<file path="config.mk">
export PLATFORM = asap7
export DESIGN_NAME = inst_encoder
export DESIGN_NICKNAME = d
export VERILOG_FILES = /design/src/rtl/rv_isa_pkg.sv /design/src/rtl/sync_fifo.sv /design/src/rtl/inst_encoder.sv
export SDC_FILE = /design/constraint.sdc
export NUM_CORES = 1
export LEC_CHECK = 0
export BUFFER_PORTS_ARGS = -buffer_cell BUFx4_ASAP7_75t_R
export CORE_ASPECT_RATIO = 1.25
export CORE_MARGIN = 0.5
export CORE_UTILIZATION = 45
export CORNER = TC
export CTS_BUF_LIST = BUFx8_ASAP7_75t_R
export CTS_CLUSTER_SIZE = 12
export DETAILED_ROUTE_END_ITERATION = 6
export MAX_ROUTING_LAYER = M5
export PLACE_DENSITY_LB_ADDON = 0.12
export SKIP_LAST_GASP = 1
export SLEW_MARGIN = 40
export SYNTH_ARGS = -nofsm -noshare
export SYNTH_HDL_FRONTEND = slang
export SYNTH_SLANG_ARGS = --single-unit
</file>
<file path="constraint.sdc">
# times in ps, capacitances in fF
create_clock -name clk -period 260 [get_ports clk]
set_input_delay 0 -clock clk [delete_from_list [all_inputs] [get_ports clk]]
set_output_delay 0 -clock clk [all_outputs]
set_load 5 [all_outputs]
</file>
<file path="src/rtl/rv_isa_pkg.sv">
// rv_isa_pkg: RV32I format codes and opcode constants shared by encoder and decoder
package rv_isa_pkg;

  typedef enum logic [2:0] {
    FMT_R = 3'd0,
    FMT_I = 3'd1,
    FMT_S = 3'd2,
    FMT_B = 3'd3,
    FMT_U = 3'd4,
    FMT_J = 3'd5
  } fmt_e;

  localparam logic [6:0] OP_LOAD   = 7'b0000011;
  localparam logic [6:0] OP_IMM    = 7'b0010011;
  localparam logic [6:0] OP_AUIPC  = 7'b0010111;
  localparam logic [6:0] OP_STORE  = 7'b0100011;
  localparam logic [6:0] OP_REG    = 7'b0110011;
  localparam logic [6:0] OP_LUI    = 7'b0110111;
  localparam logic [6:0] OP_BRANCH = 7'b1100011;
  localparam logic [6:0] OP_JALR   = 7'b1100111;
  localparam logic [6:0] OP_JAL    = 7'b1101111;

endpackage

</file>
<file path="src/rtl/sync_fifo.sv">
// sync_fifo: small circular FIFO whose output holds the last popped entry while empty
module sync_fifo #(
  parameter int WIDTH = 33,
  parameter int DEPTH = 4
) (
  input  logic             clk,
  input  logic             rst_n,
  input  logic             i_push,
  input  logic [WIDTH-1:0] i_wdata,
  input  logic             i_pop,
  output logic             o_full,
  output logic             o_empty,
  output logic [WIDTH-1:0] o_rdata
);

  localparam int AW = $clog2(DEPTH);

  logic [WIDTH-1:0] r_mem [DEPTH];
  logic [AW-1:0]    r_wr;
  logic [AW-1:0]    r_rd;
  logic [AW:0]      r_cnt;
  logic [WIDTH-1:0] r_last;
  logic             w_push;
  logic             w_pop;

  assign o_full  = r_cnt == (AW+1)'(DEPTH);
  assign o_empty = r_cnt == '0;
  assign w_push  = i_push & ~o_full;
  assign w_pop   = i_pop & ~o_empty;
  assign o_rdata = o_empty ? r_last : r_mem[r_rd];

  // storage array needs no reset: it is only observed through a nonzero occupancy
  always_ff @(posedge clk) begin
    if (w_push) r_mem[r_wr] <= i_wdata;
  end

  // pointers, occupancy and the held copy of the most recently popped entry
  always_ff @(posedge clk or negedge rst_n) begin
    if (!rst_n) begin
      r_wr   <= '0;
      r_rd   <= '0;
      r_cnt  <= '0;
      r_last <= '0;
    end else begin
      r_wr   <= r_wr + AW'(w_push);
      r_rd   <= r_rd + AW'(w_pop);
      r_cnt  <= r_cnt + (AW+1)'(w_push) - (AW+1)'(w_pop);
      r_last <= w_pop ? r_mem[r_rd] : r_last;
    end
  end

endmodule

</file>
<file path="src/rtl/inst_encoder.sv">
// inst_encoder: packs RV32I fields into instruction words and streams them from a FIFO
module inst_encoder
  import rv_isa_pkg::*;
#(
  parameter int DEPTH = 4,
  parameter int CNT_W = 16
) (
  input  logic             clk,
  input  logic             rst_n,
  input  logic             req_valid,
  output logic             req_ready,
  input  logic [2:0]       req_fmt,
  input  logic [6:0]       req_opcode,
  input  logic [4:0]       req_rd,
  input  logic [4:0]       req_rs1,
  input  logic [4:0]       req_rs2,
  input  logic [2:0]       req_funct3,
  input  logic [6:0]       req_funct7,
  input  logic [31:0]      req_imm,
  output logic             inst_valid,
  input  logic             inst_ready,
  output logic [31:0]      inst_word,
  output logic             inst_err,
  output logic [CNT_W-1:0] enc_count
);

  // returns {err, word}; out-of-range immediates still encode their truncated bits
  function automatic logic [32:0] encode(
    input logic [2:0]  fmt,
    input logic [6:0]  op,
    input logic [4:0]  rd,
    input logic [4:0]  rs1,
    input logic [4:0]  rs2,
    input logic [2:0]  f3,
    input logic [6:0]  f7,
    input logic [31:0] imm
  );
    logic fit12, fit13, fit21;
    fit12 = imm == {{20{imm[11]}}, imm[11:0]};
    fit13 = imm == {{19{imm[12]}}, imm[12:0]};
    fit21 = imm == {{11{imm[20]}}, imm[20:0]};
    case (fmt)
      FMT_R:   return {1'b0, f7, rs2, rs1, f3, rd, op};
      FMT_I:   return {~fit12, imm[11:0], rs1, f3, rd, op};
      FMT_S:   return {~fit12, imm[11:5], rs2, rs1, f3, imm[4:0], op};
      FMT_B:   return {~fit13 | imm[0], imm[12], imm[10:5], rs2, rs1, f3, imm[4:1], imm[11], op};
      FMT_U:   return {|imm[11:0], imm[31:12], rd, op};
      FMT_J:   return {~fit21 | imm[0], imm[20], imm[10:1], imm[11], imm[19:12], rd, op};
      default: return {1'b1, 32'b0};
    endcase
  endfunction

  logic        w_full;
  logic        w_empty;
  logic        w_accept;
  logic [32:0] w_enc;
  logic [32:0] w_head;
  logic [CNT_W-1:0] r_count;

  assign req_ready  = ~w_full;
  assign w_accept   = req_valid & ~w_full;
  assign w_enc      = encode(req_fmt, req_opcode, req_rd, req_rs1, req_rs2, req_funct3, req_funct7, req_imm);
  assign inst_valid = ~w_empty;
  assign inst_err   = w_head[32];
  assign inst_word  = w_head[31:0];
  assign enc_count  = r_count;

  sync_fifo #(.WIDTH(33), .DEPTH(DEPTH)) u_fifo (
    .clk     (clk),
    .rst_n   (rst_n),
    .i_push  (w_accept),
    .i_wdata (w_enc),
    .i_pop   (inst_ready),
    .o_full  (w_full),
    .o_empty (w_empty),
    .o_rdata (w_head)
  );

  // counts every accepted request, flagged or not, wrapping at 2^CNT_W
  always_ff @(posedge clk or negedge rst_n) begin
    if (!rst_n) r_count <= '0;
    else        r_count <= r_count + CNT_W'(w_accept);
  end

endmodule
</file>
==> impl_metrics.ini, run 1 <==
[drt]
avgViaCountPerCell = 6.78
postRouteAntennaNets = 0
dr_total_vias = 10600
drt_pass1_iterations = 3
sum_of_m3_wire_segment_lengths_after_detailed_routing_um = 1770
wl_m4_um = 197
wirelength_m2_um = 1270
drt-wirelength-per-cell_um = 2.10
route.top_layer_used = M5
drt_first_iter_violations = 122
finalWirelength_um = 3290
drc_errors = 0

[critical_path]
cp.arrival_ps = 327
cp_cell_sequence = BUFx6f > BUFx12f > NAND2x1 > OA211x2 > AO21x1 > OA21x2 > BUFx4
cp_slowest_cell = DFFASRHQNx1_ASAP7_75t_R
setup.worst_path.class = register to primary output
cp-end-kind = primary output
crit_path_start_kind = register
timing.critical_path.slowest_cell_delay_ps = 68
ff2ff_path_depth = 9
reg2reg_to = u_fifo.r_mem[3][32]$_DFFE_PP_
critical_path_buf_inv_count = 3
r2r_startpoint = u_fifo.r_cnt[0]$_DFF_PN0_
crit_family = compound AO/OA/AOI/OAI gates
reg2reg_slack_ps = -52
timing.critical_path.required_ps = 260
crit_path_max_fanout = 14

[power_and_ir_drop]
maximum_ir_drop_on_the_vdd_rail_v = 0.0139
power_internal_mw = 4.06
netSwitchingFraction_pct = 37.6
power-per-cell-area_nw_per_um2 = 33300
p_comb_share_pct = 59.7
seq_power_share_pct = 31.7
switchingPower_mw = 2.45
leakage_nw = 180
share_clk_of_total_power_pct = 8.6

[timing]
fin_hold_ws_ps = 3.31
final_min_period_over_clock_period_pct = 126
hold_viol_final = 0
report.final.setup_viol = 211
drv_slew = 0
max_freq_ghz = 3.06
timing.slew.headroom_pct = 47.1
fin_crit_period_ps = 327
tightestPinTransition_ps = 169
fin_worst_skew_ps = 5.03
setup_repair_after_global_routing_missed_its_margin = true
worst_slack_ps = -66.6

[clocking]
num_cts_buffers = 17
cts.htree.levels = 4
clk_pin_slew_worst_paths_ps = 19
tritoncts_num_sinks = 188
root_buffer_cell = BUFx8_ASAP7_75t_R
cts-root-to-sink-buffers = 2
cts_tree = built
insertion_delay_ps = 66

[grt]
maximum_number_of_pins_on_one_net_before_global_route_repair = 67
grt_pass1_vias = 9840
global_route_wire_length_before_repair_um = 5050
grtUsageTotal_pct = 14.7
globalRouteOverflowTotal = 0

[run]
maxCapViolCount = 0

[layout]
final_layout_size_suffix_gt1_share_pct = 54.7
antennaDiodeCount = 0
final_net_count = 1475
num-fill-cells = 1650
area_occupied_by_registers_um2 = 59.7
final_cell_area_um2 = 196
total_area_of_multi_input_combinational_cells_um2 = 81.2
area_delta_synth_final_pct = 37.3

[logic_synthesis]
synth.yosys.seq_area_share_pct = 41.9
yosys_register_bits = 188
synth.lib_cells_used.distinct = 34
netlist.area_leader.share_pct = 27.0
yosysTopAreaCell = DFFHQNx1_ASAP7_75t_R
synthTopCellsByArea = DFFHQNx1_ASAP7_75t_R 27%, DFFASRHQNx1_ASAP7_75t_R 15%, NAND2x1_ASAP7_75t_R 14%
synthesis.yosys.warnings = 1
syn_area_per_cell_um2 = 0.131
post_synthesis_instance_area_um2 = 142
postSynthCellCount = 1088

[floorplan]
design.portCount = 122
die_h_um = 20.9
rows = 73
fp.dieArea_um2 = 353
chip_width_um = 16.9
core-area_um2 = 312
starting_density_of_the_core_pct = 45.7

[min_path]
holdPathStages = 3
hold_start = req_imm[12]
hp-class = input pin to register
hold_path_end = u_fifo.r_mem[1][12]$_DFFE_PP_

[run_status]
failed_checks = setup timing
run_status = complete, but fails checks

[place]
numPortBuffers = 121
placed_area_um2 = 164
place.gp.congestion = 0.586
post-dp-hpwl_um = 2000
[repair_timing]
action | CTS | global route
pin swaps | 14 | 25
hold buffers | 56 | 1
setup buffers | 30 | 17
setup endpoints to repair | 177 | 213
endpoints found under the hold margin | 160 | 1
gates cloned | 29 | 5
[how the worst max path moves through the flow]
stage / startpoint / slack [ps] / endpoint / cells after the start
5_1_grt: u_fifo.r_rd[1]$_DFF_PN0_ / -76 / inst_word[30] / 7
2_1_floorplan: u_fifo.r_cnt[1]$_DFF_PN0_ / -26 / u_fifo.r_mem[1][25]$_DFFE_PP_ / 8
3_3_place_gp: u_fifo.r_cnt[0]$_DFF_PN0_ / -16 / u_fifo.r_mem[3][32]$_DFFE_PP_ / 6
6_report: u_fifo.r_rd[1]$_DFF_PN0_ / -67 / inst_word[18] / 7
3_5_place_dp: u_fifo.r_cnt[0]$_DFF_PN0_ / -17 / u_fifo.r_mem[2][16]$_DFFE_PP_ / 6
4_1_cts: u_fifo.r_rd[1]$_DFF_PN0_ / -70 / inst_word[31] / 7
[per-layer routing]
metal	up-vias	track usage, %
M7	-	-
M6	0	-
M5	0	2.03
M4	60	1.91
M3	441	24.8
M2	5879	25.8
M1	4209	-
[synthesized netlist by cell type]
| master | number |
|---|---|
| AND2x2_ASAP7_75t_R | 21 |
| AND2x4_ASAP7_75t_R | 1 |
| AND3x1_ASAP7_75t_R | 12 |
| AND4x1_ASAP7_75t_R | 17 |
| AND5x1_ASAP7_75t_R | 1 |
| AO211x2_ASAP7_75t_R | 1 |
| AO21x1_ASAP7_75t_R | 91 |
| AO221x1_ASAP7_75t_R | 1 |
| AO22x1_ASAP7_75t_R | 23 |
| AOI211x1_ASAP7_75t_R | 1 |
| AOI22x1_ASAP7_75t_R | 12 |
| BUFx12f_ASAP7_75t_R | 1 |
| BUFx2_ASAP7_75t_R | 51 |
| BUFx3_ASAP7_75t_R | 17 |
| BUFx6f_ASAP7_75t_R | 7 |
| DFFASRHQNx1_ASAP7_75t_R | 56 |
| DFFHQNx1_ASAP7_75t_R | 132 |
| FAx1_ASAP7_75t_R | 1 |
| INVx1_ASAP7_75t_R | 96 |
| INVx2_ASAP7_75t_R | 1 |
| NAND2x1_ASAP7_75t_R | 221 |
| NAND3x1_ASAP7_75t_R | 2 |
| NOR2x1_ASAP7_75t_R | 39 |
| OA211x2_ASAP7_75t_R | 37 |
| OA21x2_ASAP7_75t_R | 189 |
| OAI22x1_ASAP7_75t_R | 6 |
| OR2x2_ASAP7_75t_R | 3 |
| OR3x1_ASAP7_75t_R | 15 |
| OR4x1_ASAP7_75t_R | 10 |
| OR5x1_ASAP7_75t_R | 3 |
| TIEHIx1_ASAP7_75t_R | 1 |
| XNOR2x1_ASAP7_75t_R | 1 |
| XNOR2x2_ASAP7_75t_R | 17 |
| XOR2x2_ASAP7_75t_R | 1 |
[cells by family (layout without fill, tap and decap cells)]
family,count (synthesis),in the layout,synth area share [%]
buf+inv,173,446,7.54
fa+ha+maj,1,1,0.143
flops,188,188,41.9
other cells,1,56,0.0307
simple gates,345,345,21.7
xor+xnor,19,19,2.15
compound gates,361,361,26.5
[worst min-delay path, cell delays in order]
cell	delay [ps]
BUFx4_ASAP7_75t_R	25
AO22x1_ASAP7_75t_R	30
OA21x2_ASAP7_75t_R	27
[flip-flops by register name (all words and copies together), names as in the netlist]
name / count
u_fifo.r_mem: 132
u_fifo.r_last: 33
enc_count: 16
u_fifo.r_cnt: 3
u_fifo.r_rd: 2
u_fifo.r_wr: 2
[power by group through the flow]
stage	clock (mW)	sequential, mW	combinational [mW]
after floorplan	0	1.96	2.57
after global placement	0	1.99	3.22
after detailed placement	0	1.99	3.23
after CTS	0.570	1.99	3.64
after global routing	0.590	2.09	4.04
final	0.562	2.07	3.89
[through the flow]
stage / util [%] / power, mW / setup TNS [ps] / worst slack, ps / std cells
after global routing: 62.7 / 6.72 / -8964 / -76.2 / 1562
after floorplan: - / 4.53 / -2097 / -25.9 / 1143
after CTS: 59.7 / 6.21 / -7016 / -70.3 / 1552
after global placement: 52.6 / 5.20 / -1135 / -15.6 / 1405
after detailed placement: 52.6 / 5.22 / -1272 / -17.4 / 1405
final: 62.7 / 6.52 / -7729 / -66.6 / 1562
[final cells by class]
class	count	area share (%)
tie cells	56	1.25
well taps	146	2.18
flip-flops and latches	188	30.5
clock buffers	18	1.61
repair buffers	317	20.2
multi-input cells	726	41.5
inverters	97	2.19
clock inverters	14	0.514
[placed cells by master, fill, tap and decap left out, types with 47 or more instances in the layout]
cell	instances
AO21x1_ASAP7_75t_R	89
DFFASRHQNx1_ASAP7_75t_R	56
BUFx4_ASAP7_75t_R	120
OA21x2_ASAP7_75t_R	189
INVx1_ASAP7_75t_R	98
TIEHIx1_ASAP7_75t_R	56
BUFx2_ASAP7_75t_R	56
DFFHQNx1_ASAP7_75t_R	132
NAND2x2_ASAP7_75t_R	147
NAND2x1_ASAP7_75t_R	74
BUFx6f_ASAP7_75t_R	47
(Power assumes the default switching activity.)
==> inputs of run 2 (changes only) <==
--- a/config.mk
+++ b/config.mk
@@ -6,6 +6,7 @@
 export NUM_CORES = 1
 export LEC_CHECK = 0
 export BUFFER_PORTS_ARGS = -buffer_cell BUFx4_ASAP7_75t_R
+export CAP_MARGIN = 25
 export CORE_ASPECT_RATIO = 1.25
 export CORE_MARGIN = 0.5
 export CORE_UTILIZATION = 45
==> constraint.sdc (replaced) <==
# times in ps, capacitances in fF
create_clock -name clk -period 270 [get_ports clk]
set_input_delay 0 -clock clk [delete_from_list [all_inputs] [get_ports clk]]
set_output_delay 0 -clock clk [all_outputs]
set_load 5 [all_outputs]
==> impl_metrics.ini, run 2 (same netlist as run 1, synthesis figures left out) <==
[run_status]
run_status = complete, but fails checks
failed_checks = hold timing, setup timing

[clocking]
tritoncts_num_sinks = 188
insertion_delay_ps = 67
cts-root-to-sink-buffers = 2
cts.htree.levels = 4
cts_tree = built
root_buffer_cell = BUFx8_ASAP7_75t_R
num_cts_buffers = 17
clk_pin_slew_worst_paths_ps = 18

[floorplan]
starting_density_of_the_core_pct = 45.7
die_h_um = 20.9
design.portCount = 122
chip_width_um = 16.9
rows = 73
fp.dieArea_um2 = 353
core-area_um2 = 312

[drt]
drt-wirelength-per-cell_um = 2.06
dr_total_vias = 10500
drt_first_iter_violations = 184
drt_pass1_iterations = 4
postRouteAntennaNets = 0
finalWirelength_um = 3170
wl_m4_um = 198
route.top_layer_used = M5
wirelength_m2_um = 1340
drc_errors = 0
avgViaCountPerCell = 6.84
sum_of_m3_wire_segment_lengths_after_detailed_routing_um = 1580

[timing]
drv_slew = 0
timing.slew.headroom_pct = 47.3
finalSetupTns_ps = -3194
final_min_period_over_clock_period_pct = 121
report.final.setup_viol = 159
fin_crit_period_ps = 326
fin_worst_skew_ps = 5.41
setup_repair_after_global_routing_missed_its_margin = true
worst_slack_ps = -55.6
fin_hold_ws_ps = -0.587
hold_viol_final = 1
max_freq_ghz = 3.07
tightestPinTransition_ps = 168

[layout]
antennaDiodeCount = 0
largest_register_ffs = 132
final_layout_size_suffix_gt1_share_pct = 49.0
final_net_count = 1452
largest-register = u_fifo.r_mem
finish.utilization_pct = 59.5
area_delta_synth_final_pct = 30.4
final_cell_area_um2 = 186
final_common_cell = OA21x2_ASAP7_75t_R
stdcell_count = 1539
most-common-layout-cells = 189 x OA21x2_ASAP7_75t_R, 140 x NAND2x1_ASAP7_75t_R, 132 x DFFHQNx1_ASAP7_75t_R

[grt]
grtUsageTotal_pct = 13.5
globalRouteOverflowTotal = 0
global_route_wire_length_before_repair_um = 4670
grt_pass1_vias = 9218
maximum_number_of_pins_on_one_net_before_global_route_repair = 67

[power_and_ir_drop]
leakage_nw = 164
switchingPower_mw = 2.24
seq_power_share_pct = 32.3
maximum_ir_drop_on_the_vdd_rail_v = 0.0141
power_internal_mw = 3.74
p_comb_share_pct = 58.2
share_clk_of_total_power_pct = 9.5
power-per-cell-area_nw_per_um2 = 32200
netSwitchingFraction_pct = 37.5

[critical_path]
cp-end-kind = primary output
reg2reg_slack_ps = -20
r2r_startpoint = u_fifo.r_cnt[1]$_DFF_PN0_
cp.arrival_ps = 326
setup.worst_path.class = register to primary output
timing.critical_path.required_ps = 270
crit_path_start_kind = register
worstSetupStartpoint = u_fifo.r_rd[1]$_DFF_PN0_
crit_path_max_fanout = 8

[place]
numPortBuffers = 121
post-dp-hpwl_um = 1940
place.gp.congestion = 0.587
placed_area_um2 = 162
post-place-cells = 1391

[min_path]
hp-class = input pin to asynchronous set/reset pin

[run]
maxCapViolCount = 0
run 2: cell type report:
| type | count | area (um2) |
|---|---|---|
| Fill cell | 1673 | 126 |
| Multi-Input combinational cell | 726 | 77.1 |
| Sequential cell | 188 | 59.7 |
| Timing Repair Buffer | 294 | 33.5 |
| Inverter | 97 | 4.27 |
| Tap cell | 146 | 4.26 |
| Clock buffer | 20 | 3.50 |
| Tie cell | 56 | 2.45 |
| Clock inverter | 12 | 0.875 |
run 2: routing by layer:
metal  global-route usage [%]  up-vias
M3                       20.6      443
M7                          -        -
M2                       26.0     5857
M6                          -        0
M1                          -     4164
M4                       2.12       56
M5                       2.17        0
run 2: worst paths after layout:
check | cells after the start | endpoint
max | 7 | inst_word[21]
min | 5 | enc_count[12]$_DFF_PN0_
max reg2reg | 8 | u_fifo.r_mem[1][32]$_DFFE_PP_
min reg2reg | 2 | u_fifo.r_mem[3][6]$_DFFE_PP_
max in group asynchronous | 5 | u_fifo.r_last[29]$_DFFE_PN0P_
min in group clk | 4 | u_fifo.r_mem[2][18]$_DFFE_PP_
run 2: critical path, cell delays in order, from the launching register on:
cell and delay (ps):
DFFASRHQNx1_ASAP7_75t_R 59, BUFx6f_ASAP7_75t_R 26, BUFx3_ASAP7_75t_R 32, NAND2x1_ASAP7_75t_R 10
OA211x2_ASAP7_75t_R 35, AO21x1_ASAP7_75t_R 29, OA21x2_ASAP7_75t_R 29, BUFx4_ASAP7_75t_R 31
run 2: metrics by stage:
stage               setup slack [ps]  hold slack [ps]  power, mW
global placement               -5.30             32.9       4.97
CTS                            -54.4             2.29       5.72
floorplan                      -16.0            -21.2       4.36
finish                         -55.6           -0.587       5.98
global route                   -66.6            0.473       6.17
detailed placement             -12.7             32.1       4.99
run 2: power groups by stage:
stage                     sequential [mW]  combinational (mW)  clock, mW
after global routing                 1.96                3.62      0.593
after CTS                            1.89                3.25      0.569
after global placement               1.92                3.06          0
after floorplan                      1.89                2.47          0
final                                1.93                3.48      0.566
after detailed placement             1.91                3.07          0
run 2: what timing repair did:
| action | 4_1_cts | 5_1_grt |
|---|---|---|
| gates cloned | 13 | 13 |
| pin swaps | 12 | 19 |
| setup buffers | 12 | 21 |
| hold buffers | 62 | 0 |
| setup endpoints to repair | 56 | 182 |
| endpoints found under the hold margin | 180 | 0 |
